$ cat src/rtl/wall_field_ctrl_pkg.sv
// Shared game constants and the wall slot record used by the wall field engine.
`default_nettype none

package wall_field_ctrl_pkg;

  localparam int GAME_SCREEN_W = 160;
  localparam int GAME_SCREEN_H = 120;
  localparam int GAME_PLAYER_X = 40;
  localparam int GAME_X_W      = 8;
  localparam int GAME_Y_W      = 7;

  localparam logic [7:0] LFSR_SEED = 8'hA5;
  // Galois feedback mask for x^8+x^6+x^5+x^4+1 (right-shifting form)
  localparam logic [7:0] LFSR_TAPS = 8'hB8;

  typedef struct packed {
    logic                active;
    logic [GAME_X_W-1:0] x;
    logic [GAME_Y_W-1:0] hole_y;
  } wall_slot_t;

endpackage

`default_nettype wire

$ cat src/rtl/wall_field_ctrl_if.sv
// Control and draw-read bundle between game FSM / VGA datapath and the wall field.
`default_nettype none

interface wall_field_ctrl_if #(
  parameter int NUM_WALLS = 4,
  parameter int X_W       = 8,
  parameter int Y_W       = 7,
  parameter int SCORE_W   = 10
);
  localparam int IDX_W = $clog2(NUM_WALLS);

  logic               tick;
  logic               enable;
  logic               clear;
  logic [IDX_W-1:0]   rd_idx;
  logic [X_W-1:0]     rd_x;
  logic [Y_W-1:0]     rd_hole_y;
  logic               rd_active;
  logic               pass_pulse;
  logic [SCORE_W-1:0] score;
  logic [3:0]         speed;

  modport master (
    output tick, enable, clear, rd_idx,
    input  rd_x, rd_hole_y, rd_active, pass_pulse, score, speed
  );

  modport slave (
    input  tick, enable, clear, rd_idx,
    output rd_x, rd_hole_y, rd_active, pass_pulse, score, speed
  );

endinterface

`default_nettype wire

$ cat src/rtl/wall_lfsr.sv
// Free-running 8-bit Galois LFSR; exposes its low OUT_W bits as the random value.
`default_nettype none

module wall_lfsr
  import wall_field_ctrl_pkg::*;
#(
  parameter int OUT_W = 6
) (
  input  wire logic             clk,
  input  wire logic             resetn,
  output logic      [OUT_W-1:0] o_rnd
);

  logic [7:0] r_state;

  always_ff @(posedge clk or negedge resetn) begin
    if (!resetn) begin
      r_state <= LFSR_SEED;
    end else begin
      r_state <= {1'b0, r_state[7:1]} ^ (r_state[0] ? LFSR_TAPS : 8'h00);
    end
  end

  assign o_rnd = r_state[OUT_W-1:0];

endmodule

`default_nettype wire

$ cat src/rtl/wall_field_ctrl.sv
// Multi-wall obstacle engine: scrolls, spawns and retires walls, counts passes and speed.
`default_nettype none

module wall_field_ctrl
  import wall_field_ctrl_pkg::*;
#(
  parameter int NUM_WALLS     = 4,
  parameter int X_W           = GAME_X_W,
  parameter int Y_W           = GAME_Y_W,
  parameter int SCREEN_W      = GAME_SCREEN_W,
  parameter int PLAYER_X      = GAME_PLAYER_X,
  parameter int SPAWN_GAP     = 10,
  parameter int HOLE_MIN      = 10,
  parameter int HOLE_RANGE_W  = 6,
  parameter int SPEED_INIT    = 4,
  parameter int SPEED_MAX     = 8,
  parameter int SPEEDUP_EN    = 1,
  parameter int SPEEDUP_EVERY = 5,
  parameter int SCORE_W       = 10
) (
  input  wire logic          clk,
  input  wire logic          resetn,
  wall_field_ctrl_if.slave   bus
);

  localparam int IDX_W = $clog2(NUM_WALLS);
  localparam int CNT_W = $clog2(NUM_WALLS + 1);

  localparam logic [X_W-1:0] C_SCREEN_W   = X_W'(SCREEN_W);
  localparam logic [X_W-1:0] C_PLAYER_X   = X_W'(PLAYER_X);
  localparam logic [7:0]     C_GAP_LAST   = 8'(SPAWN_GAP - 1);
  localparam logic [3:0]     C_SPEED_INIT = 4'(SPEED_INIT);
  localparam logic [3:0]     C_SPEED_MAX  = 4'(SPEED_MAX);
  localparam logic [7:0]     C_EVERY      = 8'(SPEEDUP_EVERY);

  wall_slot_t [NUM_WALLS-1:0] r_slot;
  logic       [SCORE_W-1:0]   r_score;
  logic       [3:0]           r_speed;
  logic       [7:0]           r_spawn_cnt;
  logic       [7:0]           r_pass_cnt;
  logic                       r_pass_pulse;

  wall_slot_t [NUM_WALLS-1:0] w_next;
  wall_slot_t [NUM_WALLS-1:0] w_upd;
  logic       [NUM_WALLS-1:0] w_pass;
  logic       [HOLE_RANGE_W-1:0] w_rnd;
  logic                       w_update;
  logic                       w_spawn;
  logic                       w_free_found;
  logic       [IDX_W-1:0]     w_free_idx;
  logic       [CNT_W-1:0]     w_npass;
  logic       [SCORE_W:0]     w_score_sum;
  logic       [SCORE_W-1:0]   w_score_nx;
  logic       [7:0]           w_pc_sum;
  logic       [7:0]           w_pc_nx;
  logic       [3:0]           w_speed_nx;
  logic       [7:0]           w_cnt_nx;

  wall_lfsr #(
    .OUT_W (HOLE_RANGE_W)
  ) u_lfsr (
    .clk    (clk),
    .resetn (resetn),
    .o_rnd  (w_rnd)
  );

  assign w_update = bus.tick & bus.enable;

  for (genvar gi = 0; gi < NUM_WALLS; gi++) begin : g_slot
    wall_slot_t w_nx;
    logic       w_ps;

    always_comb begin
      w_nx = r_slot[gi];
      w_ps = 1'b0;
      if (r_slot[gi].active) begin
        // A wall that cannot move a full step leaves the screen; x is kept as-is.
        if (r_slot[gi].x < X_W'(r_speed)) begin
          w_nx.active = 1'b0;
        end else begin
          w_nx.x = r_slot[gi].x - X_W'(r_speed);
          w_ps   = (r_slot[gi].x >= C_PLAYER_X) && (w_nx.x < C_PLAYER_X);
        end
      end
    end

    assign w_next[gi] = w_nx;
    assign w_pass[gi] = w_ps;
  end

  // Free slot search uses pre-update activity so a wall retired now is not reused now.
  always_comb begin
    w_free_found = 1'b0;
    w_free_idx   = '0;
    for (int i = NUM_WALLS - 1; i >= 0; i--) begin
      if (!r_slot[i].active) begin
        w_free_found = 1'b1;
        w_free_idx   = IDX_W'(i);
      end
    end
  end

  assign w_spawn  = (r_spawn_cnt == C_GAP_LAST);
  assign w_cnt_nx = w_spawn ? 8'd0 : r_spawn_cnt + 8'd1;

  always_comb begin
    w_upd = w_next;
    if (w_spawn && w_free_found) begin
      w_upd[w_free_idx].active = 1'b1;
      w_upd[w_free_idx].x      = C_SCREEN_W;
      w_upd[w_free_idx].hole_y = Y_W'(HOLE_MIN) + Y_W'(w_rnd);
    end
  end

  always_comb begin
    w_npass = '0;
    for (int i = 0; i < NUM_WALLS; i++) begin
      w_npass = w_npass + CNT_W'(w_pass[i]);
    end
  end

  assign w_score_sum = {1'b0, r_score} + (SCORE_W + 1)'(w_npass);
  assign w_score_nx  = w_score_sum[SCORE_W] ? '1 : w_score_sum[SCORE_W-1:0];
  assign w_pc_sum    = r_pass_cnt + 8'(w_npass);

  always_comb begin
    w_pc_nx    = r_pass_cnt;
    w_speed_nx = r_speed;
    if (SPEEDUP_EN != 0) begin
      if (w_pc_sum >= C_EVERY) begin
        w_pc_nx = w_pc_sum - C_EVERY;
        if (r_speed < C_SPEED_MAX) begin
          w_speed_nx = r_speed + 4'd1;
        end
      end else begin
        w_pc_nx = w_pc_sum;
      end
    end
  end

  always_ff @(posedge clk or negedge resetn) begin
    if (!resetn) begin
      r_slot       <= '0;
      r_score      <= '0;
      r_speed      <= C_SPEED_INIT;
      r_spawn_cnt  <= '0;
      r_pass_cnt   <= '0;
      r_pass_pulse <= 1'b0;
    end else if (bus.clear) begin
      r_slot       <= '0;
      r_score      <= '0;
      r_speed      <= C_SPEED_INIT;
      r_spawn_cnt  <= '0;
      r_pass_cnt   <= '0;
      r_pass_pulse <= 1'b0;
    end else if (w_update) begin
      r_slot       <= w_upd;
      r_score      <= w_score_nx;
      r_speed      <= w_speed_nx;
      r_spawn_cnt  <= w_cnt_nx;
      r_pass_cnt   <= w_pc_nx;
      r_pass_pulse <= |w_pass;
    end else begin
      r_pass_pulse <= 1'b0;
    end
  end

  always_comb begin
    bus.rd_x      = '0;
    bus.rd_hole_y = '0;
    bus.rd_active = 1'b0;
    if (32'(bus.rd_idx) < NUM_WALLS) begin
      bus.rd_x      = r_slot[bus.rd_idx].x;
      bus.rd_hole_y = r_slot[bus.rd_idx].hole_y;
      bus.rd_active = r_slot[bus.rd_idx].active;
    end
  end

  assign bus.pass_pulse = r_pass_pulse;
  assign bus.score      = r_score;
  assign bus.speed      = r_speed;

endmodule

`default_nettype wire
$ cat src/flat_wrapper.sv
// flat-port wrapper written by rule: the top's interface ports become plain ports
module wall_field_ctrl_flat import wall_field_ctrl_pkg::*;
#(
  parameter int NUM_WALLS     = 4,
  parameter int X_W           = GAME_X_W,
  parameter int Y_W           = GAME_Y_W,
  parameter int SCREEN_W      = GAME_SCREEN_W,
  parameter int PLAYER_X      = GAME_PLAYER_X,
  parameter int SPAWN_GAP     = 10,
  parameter int HOLE_MIN      = 10,
  parameter int HOLE_RANGE_W  = 6,
  parameter int SPEED_INIT    = 4,
  parameter int SPEED_MAX     = 8,
  parameter int SPEEDUP_EN    = 1,
  parameter int SPEEDUP_EVERY = 5,
  parameter int SCORE_W       = 10
)
  (clk, resetn, bus_tick, bus_enable, bus_clear, bus_rd_idx, bus_rd_x, bus_rd_hole_y, bus_rd_active, bus_pass_pulse, bus_score, bus_speed);
  wall_field_ctrl_if #(.NUM_WALLS(NUM_WALLS), .X_W(X_W), .Y_W(Y_W), .SCORE_W(SCORE_W)) bus_i ();
  input  wire logic clk;
  input  wire logic resetn;
  input wire logic [$bits(bus_i.tick)-1:0] bus_tick;
  input wire logic [$bits(bus_i.enable)-1:0] bus_enable;
  input wire logic [$bits(bus_i.clear)-1:0] bus_clear;
  input wire logic [$bits(bus_i.rd_idx)-1:0] bus_rd_idx;
  output wire logic [$bits(bus_i.rd_x)-1:0] bus_rd_x;
  output wire logic [$bits(bus_i.rd_hole_y)-1:0] bus_rd_hole_y;
  output wire logic [$bits(bus_i.rd_active)-1:0] bus_rd_active;
  output wire logic [$bits(bus_i.pass_pulse)-1:0] bus_pass_pulse;
  output wire logic [$bits(bus_i.score)-1:0] bus_score;
  output wire logic [$bits(bus_i.speed)-1:0] bus_speed;
  assign bus_i.tick = bus_tick;
  assign bus_i.enable = bus_enable;
  assign bus_i.clear = bus_clear;
  assign bus_i.rd_idx = bus_rd_idx;
  assign bus_rd_x = bus_i.rd_x;
  assign bus_rd_hole_y = bus_i.rd_hole_y;
  assign bus_rd_active = bus_i.rd_active;
  assign bus_pass_pulse = bus_i.pass_pulse;
  assign bus_score = bus_i.score;
  assign bus_speed = bus_i.speed;
  wall_field_ctrl #(.NUM_WALLS(NUM_WALLS), .X_W(X_W), .Y_W(Y_W), .SCREEN_W(SCREEN_W), .PLAYER_X(PLAYER_X), .SPAWN_GAP(SPAWN_GAP), .HOLE_MIN(HOLE_MIN), .HOLE_RANGE_W(HOLE_RANGE_W), .SPEED_INIT(SPEED_INIT), .SPEED_MAX(SPEED_MAX), .SPEEDUP_EN(SPEEDUP_EN), .SPEEDUP_EVERY(SPEEDUP_EVERY), .SCORE_W(SCORE_W)) u_core (.clk(clk), .resetn(resetn), .bus(bus_i));
endmodule
$ cat config.mk
export PLATFORM = asap7
export DESIGN_NAME = wall_field_ctrl_flat
export DESIGN_NICKNAME = d
export VERILOG_FILES = /design/src/rtl/wall_field_ctrl_pkg.sv /design/src/rtl/wall_field_ctrl_if.sv /design/src/rtl/wall_lfsr.sv /design/src/rtl/wall_field_ctrl.sv /design/src/flat_wrapper.sv
export SDC_FILE = /design/constraint.sdc
export NUM_CORES = 1
export LEC_CHECK = 0
export ABC_AREA = 1
export BUFFER_PORTS_ARGS = -buffer_cell BUFx2_ASAP7_75t_R
export CORE_ASPECT_RATIO = 1.2
export CORE_MARGIN = 1
export CORE_UTILIZATION = 45
export CORNER = WC
export CTS_BUF_LIST = BUFx4_ASAP7_75t_R
export DETAILED_ROUTE_END_ITERATION = 8
export PLACE_DENSITY = 0.62
export SLEW_MARGIN = 20
export SYNTH_ARGS = -nofsm -noshare
export SYNTH_HDL_FRONTEND = slang
export SYNTH_SLANG_ARGS = --single-unit
$ cat constraint.sdc
# times in ps, capacitances in fF
create_clock -name clk -period 1258 [get_ports clk]
set_input_delay 125.8 -clock clk [delete_from_list [all_inputs] [get_ports clk]]
set_output_delay 125.8 -clock clk [all_outputs]
set_load 5 [all_outputs]
Word level (Yosys, flattened, before mapping)
Cells that the tools add are included.
Operators by class
  mux-type cells: 58
  add/subtract/negate cells: 13
  bitwise gates (word level): 2
  eq/ne operators: 1
  magnitude comparators: 17
  reductions and logical operators: 13
Operators by type and width (number)
  bitwise mux 64 bit: 3
  two-way mux 64 bit: 3
  demux 16 bit (select 2 bit): 3
  two-way mux 8 bit: 11
  two-way mux 9 bit: 4
  binary-select mux 16 bit (select 2 bit): 1
  greater-or-equal comparator 8 x 6 -> 1 bit (second input constant): 4
  < comparator 8 x 4 -> 1 bit: 4
  < comparator 8 x 6 -> 1 bit (second input constant): 4
  two-way mux 16 bit: 2
  subtractor 8 x 4 -> 8 bit: 4
  two-way mux 10 bit: 3
  two-way mux 1 bit: 18
  two-way mux 4 bit: 4
  two-way mux 15 bit: 1
  adder 10 x 3 -> 11 bit: 1
  adder 8 x 1 -> 8 bit (second input constant): 1
  adder 8 x 3 -> 8 bit: 1
  equality test 8 x 4 -> 1 bit (second input constant): 1
  greater-or-equal comparator 8 x 3 -> 1 bit (second input constant): 1
  two-way mux 2 bit: 4
  nonzero test 2 bit: 4
  subtractor 8 x 3 -> 8 bit (second input constant): 1
  XOR 7 x 8 -> 8 bit: 1
  other kinds (13): 20
Word-level totals
  register bits after elaboration: 103
  bits of input ports: 7
  output and inout port bits: 31
  logic and storage cells: 122

Longest topological paths before layout
Gate-level depths: netlist of run 1.
  depth after elaboration: 14
  gate-level depth with buffers: 27
  gate-level depth less buffers: 26

Hierarchy
From an unflattened synthesis of run 1, not the netlist that was laid out.
Second synthesis, totals
  cell total of the unflattened synthesis: 819
  area, all modules: 104.480 um^2
Modules (own cells, without submodules)
  wall_field_ctrl: times used 1, area an instance 100.135 um^2, cells an instance 794, seq. area each 36.013 um^2
  wall_lfsr: times used 1, area an instance 4.345 um^2, cells an instance 25, seq. area each 3.033 um^2

Least setup slack after synthesis of run 1
OpenSTA, ideal clock, no wires.
  path type: register -> register
  from: reg u_core.r_speed[1], in the netlist u_core.bus.speed[1]
  to: reg u_core.r_speed[0], in the netlist u_core.bus.speed[0]
  setup time: 35.9 ps
  stages on the path, launching flop included: 24
  arrival time: 991.9 ps
  required time: 1222.1 ps
  slack: 230.2 ps
  clock period less this slack: 1027.8 ps
  cell sequence: DFFASRHQNx1 > INVx1 > FAx1 > INVx1 > AOI21x1 > OAI21x1 > NAND2x1 > XOR2x2 > NOR2x1 > NOR2x1 > NAND2x1 > AOI21x1 > NOR2x1 > AOI21x1 > NAND2x2 > OAI21x1 > AOI21x1 > XOR2x2 > NOR2x2 > INVx3 > NOR2x2 > AOI21x1 > NOR2x1 > NOR2x2
On the way
  longest elaborated chain between the ends: 12
  elaborated cells on any way between the ends: 33
  classes of those cells: add/sub (8); order compare (10); mux (8); reduce/logical (7)
RTL lines
  start: declaration: line wall_field_ctrl.sv:38  | logic [3:0] r_speed;
  start signal: assignment: line wall_field_ctrl.sv:159  | r_speed <= w_speed_nx;
  subtractor 8 x 4 -> 8 bit: line wall_field_ctrl.sv:81  | w_nx.x = r_slot[gi].x - X_W'(r_speed);
  < comparator 8 x 6 -> 1 bit: line wall_field_ctrl.sv:82  | w_ps = (r_slot[gi].x >= C_PLAYER_X) && (w_nx.x < C_PLAYER_X);
  logical AND 1 bit: line wall_field_ctrl.sv:82
  two-way mux 1 bit: line wall_field_ctrl.sv:78  | if (r_slot[gi].x < X_W'(r_speed)) begin
  two-way mux 1 bit: line wall_field_ctrl.sv:76  | if (r_slot[gi].active) begin
  adder 1 x 1 -> 2 bit: line wall_field_ctrl.sv:118  | w_npass = w_npass + CNT_W'(w_pass[i]);
  adder 3 x 1 -> 3 bit (2 in series): line wall_field_ctrl.sv:118
  adder 8 x 3 -> 8 bit: line wall_field_ctrl.sv:124  | assign w_pc_sum = r_pass_cnt + 8'(w_npass);
  greater-or-equal comparator 8 x 3 -> 1 bit: line wall_field_ctrl.sv:130  | if (w_pc_sum >= C_EVERY) begin
  nonzero test 2 bit (no source line)
  AND reduction 3 bit (no source line) (*)
Every way passes the cells marked *; elsewhere a longest branch is shown, timed or not.
A chain may end at the register's enable or synchronous reset.

Worst setup path in the final report of run 1
  from: reg u_core.r_speed[0], in the netlist u_core.bus.speed[0]
  to: reg u_core.r_pass_cnt[5]
On the way
  longest elaborated chain between the ends: 13
  elaborated cells on any way between the ends: 33
  classes of those cells: add/sub (9); order compare (9); mux (11); reduce/logical (4)
RTL lines
  subtractor 8 x 4 -> 8 bit: line wall_field_ctrl.sv:81
  < comparator 8 x 6 -> 1 bit: line wall_field_ctrl.sv:82
  logical AND 1 bit: line wall_field_ctrl.sv:82
  two-way mux 1 bit: line wall_field_ctrl.sv:78
  two-way mux 1 bit: line wall_field_ctrl.sv:76
  adder 1 x 1 -> 2 bit: line wall_field_ctrl.sv:118
  adder 3 x 1 -> 3 bit: line wall_field_ctrl.sv:118
  adder 3 x 1 -> 3 bit (*): line wall_field_ctrl.sv:118
  adder 8 x 3 -> 8 bit (*): line wall_field_ctrl.sv:124
  subtractor 8 x 3 -> 8 bit / greater-or-equal comparator 8 x 3 -> 1 bit (equally long branches): line wall_field_ctrl.sv:131, wall_field_ctrl.sv:130
  two-way mux 8 bit (*): line wall_field_ctrl.sv:130
  two-way mux 8 bit (*): line wall_field_ctrl.sv:156  | end else if (w_update) begin
  two-way mux 8 bit (*): line wall_field_ctrl.sv:149  | end else if (bus.clear) begin
  end signal: assignment: line wall_field_ctrl.sv:161  | r_pass_cnt <= w_pc_nx;
  end: declaration: line wall_field_ctrl.sv:40  | logic [7:0] r_pass_cnt;
Every way passes the cells marked *; elsewhere a longest branch is shown, timed or not. The select of a mux whose other input is x is not followed.

==> flow_summary.toml, run 1 <==
[floorplan]
dieArea_um2 = 319
die_h_um = 19.4
ios = 38
initial_utilization_pct = 46.0
coreArea_um2 = 245
row_count = 63
die_w_um = 16.5

[timing]
setup_tns_ps = 0
finalSetupViolations = 0
finalHoldViolations = 0
slew_headroom_pct = 23.6
fmax_mhz = 901
fin_skew_ps = 8.41
period_minus_slack_ps = 1110
finalCritPeriodShare_pct = 88.3
rsz0062_at_grt = "no"
setup_ws_ps = 148
worst_pin_slew_ps = 245
slew_violations = 0

[route]
first_pass_iters = 4
drc_errors = 0
vias = 7928
via_per_inst = 7.13
wl_m3_um = 1220
drtIter0Drc = 240
routedWlPerCell_um = 2.13
m4WireLength_um = 175
drt_wl_total_um = 2370
wl_m2_um = 939
ant_nets = 0

[clock_network]
clkTransAtPathRegs_ps = 52
holdBufCountCts = 0
cts_buffers = 9
postCtsSetupRepairBufs = 0
clock-sinks = 103
ctsResizeCount = 0
clk_latency_ps = 104
clockBufferDepth = 2
cts_max_level = 3
cts_tree = "built"
cts_root_buf = "BUFx4"

[power]
power_uw = 105
power_per_cell_area_nw_per_um2 = 872
p_leak_uw = 1.27
peakVddDrop_mv = 0.528

[synthesis]
synth_cell_types = 38
yosysSeqAreaShare_pct = 34.6
syn-cell-area_um2 = 113
avgSynthCellArea_um2 = 0.126
synthAdderAreaFrac_pct = 1.38
synth-compound-area-share_pct = 28.7
synth-seq-cells = 103
synth_comb_area_leader = "compound AO/OA/AOI/OAI gates"
ys.flop_type = "DFFASRHQNx1"
synth-async-reset-ratio_pct = 100
synthSimpleGateAreaFrac_pct = 18.6
synth_xor_xnor_area_share_pct = 5.84
synth_cells = 894
yosysWarnings = 1

[global_routing]
grt_pass1_wl_um = 3730
grt_start_max_net_pins = 60
track_usage_pct = 9.34
gr-total-overflow = 0
first_global_vias = 7199

[finish]
num_antenna_cells = 0
area_growth_pct = 6.86
drive_gt1_share_pct = 17.2
final_common_cell = "INVx1"
fin_nets = 995
final_cell_mix = "148 x INVx1, 104 x AO21x1, 103 x DFFASRHQNx1, 103 x TIEHIx1, 75 x NAND2x1"

[outcome]
status = "completed"

[placement]
port_buffers = 37
globalplace.congestion = 0.580
dpl.hpwl_um = 1730
pre_cts_ws_ps = 154

[setup_path]
start_kind = "register"
crit_path_end_kind = "register"
arrival_ps = 1178
critPathMaxFanout = 10
critical_path_required_ps = 1326
crit_type = "reg -> reg"

[worst_hold_path]
min_path_type = "in -> async"

[run]
cap_violations = 0
## area by class of cell
class                      instances  area [um2]
fill                            1378         125
multi-input combinational        567        61.5
clock inverter                     7       0.875
tie                              103        4.51
sequential                       103        39.0
tap                              126        3.67
timing repair buffer              44        3.31
clock buffer                       9       0.919
inverter                         153        6.81
## cells in the mapped netlist (all sizes together) (21+ instances only)
library cell    n  share of area (%)
INV           153                6.0
AO21          104                8.1
DFFASRHQN     103                 35
NAND2          80                6.5
BUF            70                4.9
NOR2           63                5.1
OAI21          47                4.9
AO32           44                4.5
XOR2           35                5.0
AOI21          33                3.4
AND2           30                2.3
AO22           21                2.4
## routing by layer
layer | track usage (%) | vias up | share of wire, %
M7 | 0 | - | 0
M6 | 0 | 0 | 0
M5 | 1.88 | 0 | 1.5
M4 | 1.75 | 32 | 7.4
M3 | 19.5 | 380 | 52
M2 | 22.3 | 4507 | 40
M1 | - | 3009 | -
## final timing paths
check                      cells after the start                     start                        to  slack [ps]
max                                           24       u_core.bus.speed[0]      u_core.r_pass_cnt[5]         148
min                                            1                    resetn     u_core.bus.pass_pulse          38
max reg2reg                                   24       u_core.bus.speed[0]      u_core.r_pass_cnt[5]         148
min reg2reg                                    1  u_core.u_lfsr.r_state[7]  u_core.u_lfsr.r_state[6]          69
max in group asynchronous                      2                    resetn  u_core.u_lfsr.r_state[2]         974
min in group clk                               1  u_core.u_lfsr.r_state[7]  u_core.u_lfsr.r_state[6]          69
## report_power, final
group          internal, uW  switching [uW]  total [uW]
clock                  12.9            28.9        41.8
combinational          6.54            14.6        22.2
sequential             40.9           0.228        41.3
total                  60.3            43.7         105
## critical path, stage by stage (launching register included)
cell         delay [ps]
DFFASRHQNx1         150
INVx3                57
NAND2x1              29
FAx1                 63
INVx1                65
FAx1                 52
XOR2x2               54
INVx1                19
OAI21x1              14
AOI21x1              18
NAND2x1              54
OAI21x1              45
AOI21x1              35
NOR2x1               39
NOR2x1               31
OAI21x1              32
OAI21x1              41
AOI21x1              42
XOR2x2               70
NOR2x2               27
INVx3                18
NOR2x2               23
NAND2x2              34
NAND2x2              28
OAI22x1              27
## stage by stage
stage | instance area (um2) | hold WS (ps) | util [%] | cells
2_1_floorplan | 117 | 67.2 | - | 996
3_3_place_gp | 119 | 69.4 | 48.5 | 1096
3_5_place_dp | 119 | 69.5 | 48.5 | 1096
4_1_cts | 121 | 37.9 | 49.2 | 1112
5_1_grt | 121 | 34.8 | 49.2 | 1112
6_report | 121 | 37.6 | 49.2 | 1112
## cells by family after synthesis
| logic type | count (synthesis) |
|---|---|
| fa+ha+maj | 8 |
| compound gates | 295 |
| xor+xnor | 41 |
| flops | 103 |
| other cells | 1 |
| simple gates | 223 |
| buf+inv | 223 |
## sequential cells by signal (all words and copies together) (netlist names)
signal	cells
u_core.r_slot	36
u_core.r_spawn_cnt	8
u_core.bus.score	10
u_core.r_pass_cnt	8
u_core.bus.pass_pulse	1
u_core.g_slot.w_nx	28
u_core.u_lfsr.r_state	8
u_core.bus.speed	4
(Power assumes the default switching activity.)
==> run 2: changes to the inputs <==
--- a/config.mk
+++ b/config.mk
@@ -9,11 +9,12 @@
 export BUFFER_PORTS_ARGS = -buffer_cell BUFx2_ASAP7_75t_R
 export CORE_ASPECT_RATIO = 1.2
 export CORE_MARGIN = 1
-export CORE_UTILIZATION = 45
+export CORE_UTILIZATION = 55
 export CORNER = WC
 export CTS_BUF_LIST = BUFx4_ASAP7_75t_R
+export CTS_CLUSTER_DIAMETER = 25
 export DETAILED_ROUTE_END_ITERATION = 8
-export PLACE_DENSITY = 0.62
+export PLACE_DENSITY = 0.73
 export SLEW_MARGIN = 20
 export SYNTH_ARGS = -nofsm -noshare
 export SYNTH_HDL_FRONTEND = slang
==> run 2 against run 1 <==
  * Hold slack improved by 15 ps
  * Sequential power is essentially flat
  * Die area is 16% lower
  * Clock-buffer cell count stayed put
  * Non-clock buffer count up 4
  * Register-to-register slack better by 18 ps
  * First-iteration DRC count shrank 0.42%
  * Fmax is 1.6% higher
  * Sequential share of layout area decreased by 0.32 points
  * Sequential cell count stayed put
  * Clock skew up 1.9 ps
  * Largest power group unchanged
==> flow_summary.toml, run 2 (synthesized netlist as in run 1, its figures left out) <==
[global_routing]
grt_start_max_net_pins = 53
first_global_vias = 7283
gr-total-overflow = 0
grt_pass1_wl_um = 3650
track_usage_pct = 10.5

[timing]
slew_violations = 0
period_minus_slack_ps = 1092
finalSetupViolations = 0
fmax_mhz = 915
slew_headroom_pct = 30.0
holdWs_ps = 52.8
worst_pin_slew_ps = 224
finalCritPeriodShare_pct = 86.8
fin_skew_ps = 10.3
finalHoldViolations = 0
rsz0062_at_grt = "no"
setup_tns_ps = 0

[finish]
final_common_cell = "INVx1"
area_growth_pct = 7.91
drive_gt1_share_pct = 17.6
fin_nets = 999
num_antenna_cells = 0
final_cell_mix = "148 x INVx1, 104 x AO21x1, 103 x DFFASRHQNx1, 103 x TIEHIx1, 75 x NAND2x1"
regMostFlops = "u_core.r_slot"
largest_register_ffs = 36

[clock_network]
clockBufferDepth = 2
cts_root_buf = "BUFx4"
ctsResizeCount = 0
clkTransAtPathRegs_ps = 50
postCtsSetupRepairBufs = 0
clk_latency_ps = 104
holdBufCountCts = 0
cts_max_level = 3
cts_buffers = 9
cts_tree = "built"
clock-sinks = 103

[power]
p_leak_uw = 1.29
power_per_cell_area_nw_per_um2 = 894
peakVddDrop_mv = 0.683

[run]
cap_violations = 0

[floorplan]
row_count = 57
initial_utilization_pct = 56.4
dieArea_um2 = 267
die_h_um = 17.7
die_w_um = 15.1
ios = 38
coreArea_um2 = 200

[route]
drc_errors = 0
drt_wl_total_um = 2310
via_per_inst = 7.34
ant_nets = 0
first_pass_iters = 3
vias = 8099
drtIter0Drc = 239
routedWlPerCell_um = 2.09

[setup_path]
arrival_ps = 1168
critical_path_required_ps = 1334
start_kind = "register"
crit_path_end_kind = "register"
critPathMaxFanout = 10
crit_type = "reg -> reg"

[outcome]
status = "completed"

[worst_hold_path]
min_path_type = "in -> async"

[placement]
globalplace.congestion = 0.557
dpl.hpwl_um = 1700
port_buffers = 37
[run 2: path summary, 6_finish.rpt]
path	startpoint	to	slack [ps]	cells past startpoint
worst min register to register	u_core.u_lfsr.r_state[7]	u_core.u_lfsr.r_state[6]	67	1
worst max-delay path	u_core.bus.speed[0]	u_core.bus.speed[2]	166	24
min in group clk	u_core.u_lfsr.r_state[7]	u_core.u_lfsr.r_state[6]	67	1
max in group asynchronous	resetn	u_core.u_lfsr.r_state[2]	982	2
worst max register to register	u_core.bus.speed[0]	u_core.bus.speed[2]	166	24
worst min-delay path	resetn	u_core.r_pass_cnt[1]	53	1
[run 2: final cells by class]
class	instances	area, um2
Multi-Input combinational cell	567	61.5
Clock inverter	7	1.90
Clock buffer	9	0.919
Tie cell	103	4.51
Timing Repair Buffer	48	3.83
Fill cell	1150	78.4
Tap cell	114	3.32
Sequential cell	103	39.0
Inverter	153	6.81
[run 2: worst max-delay path, cell delays in order (launching register included)]
cell,delay (ps)
DFFASRHQNx1,145
INVx3,54
NAND2x1,36
FAx1,46
INVx1,64
FAx1,46
XOR2x2,67
INVx1,18
OAI21x1,14
AOI21x1,18
NAND2x1,51
OAI21x1,44
AOI21x1,34
NOR2x1,40
NOR2x1,32
OAI21x1,32
OAI21x1,40
AOI21x1,43
XOR2x2,70
NOR2x2,27
INVx3,18
NOR2x2,23
AOI21x1,45
AOI21x1,30
NAND2x2,24
[run 2: where the power goes]
part | leakage, uW | internal, uW | switching, uW | total [uW]
Sequential | 0.185 | 40.9 | 0.205 | 41.2
Clock | 0.0300 | 14.2 | 30.9 | 45.1
Combinational | 1.07 | 6.85 | 14.7 | 22.6
[run 2: routing by layer]
metal  routed length (um)  vias up  global-route usage [%]
M1                      -     3016                       -
M2                    836     4570                    24.3
M3                   1230      480                    22.9
M4                    207       33                    1.57
M5                     33        0                    2.11
M6                      0        0                       0
M7                      0        -                       0
[run 2: per-stage QoR]
stage	instance area, um2	util (%)	setup slack [ps]	power (uW)	std cells
4_1_cts	121	60.6	166	109	1100
3_3_place_gp	119	59.2	190	64.8	1084
5_1_grt	122	60.9	110	112	1104
6_report	122	60.9	166	109	1104
3_5_place_dp	119	59.2	174	64.8	1084
2_1_floorplan	117	-	230	60.4	996
==> run 3: changes to the inputs <==
--- a/config.mk
+++ b/config.mk
@@ -14,6 +14,7 @@
 export CTS_BUF_LIST = BUFx4_ASAP7_75t_R
 export CTS_CLUSTER_DIAMETER = 25
 export DETAILED_ROUTE_END_ITERATION = 8
+export GPL_TIMING_DRIVEN = 0
 export PLACE_DENSITY = 0.73
 export SLEW_MARGIN = 20
 export SYNTH_ARGS = -nofsm -noshare
==> run 3 against run 2 <==
  * Non-clock buffer count increased by 62
  * Routed wire length increased by 7.3%
  * Largest cell class unchanged
  * Final cell count increased by 5.6%
  * First-iteration DRC count decreased by 18%
  * Clock-buffer cell count unchanged
  * Hold slack got worse by 20 ps
  * Worst setup slack got worse by 25 ps
==> flow_summary.toml, run 3 (synthesized netlist as in run 1, its figures left out) <==
[timing]
finalHoldViolations = 0
period_minus_slack_ps = 1117
worst_pin_slew_ps = 192
fin_skew_ps = 10.5
slew_headroom_pct = 39.9
rsz0062_at_grt = "no"
fmax_mhz = 895
finalSetupViolations = 0
finalCritPeriodShare_pct = 88.8
setup_ws_ps = 141
holdWs_ps = 32.8
slew_violations = 0
setup_tns_ps = 0

[finish]
multi_input_area_um2 = 61.5
seqCellArea_um2 = 39.0
regMostFlops = "u_core.r_slot"
drive_gt1_share_pct = 22.3
final_cell_mix = "149 x INVx1, 104 x AO21x1, 103 x BUFx2, 103 x DFFASRHQNx1, 103 x TIEHIx1"
largest_register_ffs = 36
fin_area_um2 = 127
num_antenna_cells = 0
area_growth_pct = 12.5
fin_nets = 1061
num-fill-cells = 1145
final_common_cell = "INVx1"

[setup_path]
crit_type = "reg -> reg"
r2r_slack_ps = 141
cp_slowest_cell = "DFFASRHQNx1"
crit_top_cell = "NOR2x1"
arrival_ps = 1192
path_depth = 23
crit_path_end_kind = "register"
slowest_delay_ps = 176
crit_chain = "INVx1, FAx1, INVx1, AOI21x1, OAI21x1, NAND2x1, XOR2x2, NOR2x1, NOR2x1, NAND2x1, AOI21x1, NOR2x1, NOR2x1, OAI21x1, OAI21x1, AOI21x1, XOR2x2, NOR2x2, INVx3, NOR2x2, AOI21x1, NOR2x1, NOR2x2"
start_kind = "register"
r2r_end = "u_core.bus.speed[0]"
critPathTopFamily = "simple AND/OR/NAND/NOR gates"
critPathMaxFanout = 7
path_buf_inv = 3
rr_worst_depth = 23
critical_path_required_ps = 1333
worstReg2RegStart = "u_core.bus.speed[1]"

[floorplan]
ios = 38
row_count = 57
coreArea_um2 = 200
initial_utilization_pct = 56.4
die_w_um = 15.1
die_h_um = 17.7
dieArea_um2 = 267

[placement]
dpl.hpwl_um = 1890
globalplace.congestion = 0.584
postPlaceCellArea_um2 = 124
pre_cts_ws_ps = 149
port_buffers = 37

[route]
drtIter0Drc = 195
drc_errors = 0
drt_wl_total_um = 2480
routedWlPerCell_um = 2.12
vias = 8448
first_pass_iters = 4
ant_nets = 0
via_per_inst = 7.25

[outcome]
status = "completed"

[clock_network]
cts_buffers = 9
clkTransAtPathRegs_ps = 52
cts_root_buf = "BUFx4"
cts_tree = "built"
clk_latency_ps = 104
clockBufferDepth = 2
ctsResizeCount = 0
cts_max_level = 3
clock-sinks = 103

[global_routing]
first_global_vias = 7736
grt_pass1_wl_um = 3900
track_usage_pct = 11.4
grt_start_max_net_pins = 45
gr-total-overflow = 0

[worst_hold_path]
min_path_type = "in -> async"

[run]
cap_violations = 0

[power]
peakVddDrop_mv = 0.458
p_leak_uw = 1.43
power_per_cell_area_nw_per_um2 = 866
[run 3: layer usage]
layer	wire length, um	GRT usage, %	up-vias
M1	-	-	3140
M2	839	25.7	4693
M3	1320	25.3	567
M4	257	1.67	48
M5	53	2.71	0
M6	0	0	0
M7	0	0	-
[run 3: what timing repair did]
action | 4_1_cts | 5_1_grt
hold endpoints to repair | 0 | 6
setup buffers | 0 | 0
hold buffers | 0 | 1
[run 3: power breakdown]
part | internal, uW | total, uW | switching [uW]
Combinational | 7.71 | 24.1 | 15.2
Sequential | 40.9 | 41.3 | 0.241
Clock | 14.0 | 44.7 | 30.6
[run 3: how the worst max path moves through the flow]
stage / from / slack, ps / endpoint
6_report: u_core.bus.speed[1] / 141 / u_core.bus.speed[0]
5_1_grt: u_core.bus.speed[1] / 86 / u_core.bus.speed[0]
4_1_cts: u_core.bus.speed[1] / 138 / u_core.bus.speed[0]
3_5_place_dp: u_core.bus.speed[1] / 149 / u_core.bus.speed[0]
3_3_place_gp: u_core.bus.speed[1] / 161 / u_core.bus.speed[0]
2_1_floorplan: u_core.bus.speed[1] / 230 / u_core.bus.speed[0]
[run 3: layout make-up]
| type | instances | area share [%] |
|---|---|---|
| tie | 103 | 3.55 |
| multi-input combinational | 567 | 48.5 |
| clock inverter | 7 | 1.31 |
| clock buffer | 9 | 0.723 |
| timing repair buffer | 40 | 2.93 |
| sequential | 103 | 30.7 |
| inverter | 153 | 5.35 |
| tap | 114 | 2.62 |
| buffer | 70 | 4.34 |
[run 3: worst register-to-register path: stages, from the launching register on]
cell         delay, ps
DFFASRHQNx1        176
INVx1               75
FAx1                75
INVx1               32
AOI21x1             26
OAI21x1             26
NAND2x1             30
XOR2x2              49
NOR2x1              33
NOR2x1              55
NAND2x1             44
AOI21x1             32
NOR2x1              39
NOR2x1              34
OAI21x1             43
OAI21x1             35
AOI21x1             54
XOR2x2              57
NOR2x2              29
INVx3               19
NOR2x2              23
AOI21x1             46
NOR2x1              39
NOR2x2              19
[run 3: per-stage QoR]
stage / total power (uW) / instances / util [%]
after global placement: 65.8 / 1147 / 61.6
after CTS: 110 / 1165 / 63.4
after global routing: 114 / 1166 / 63.4
after floorplan: 60.4 / 996 / -
final: 110 / 1166 / 63.4
after detailed placement: 66.6 / 1149 / 62.1
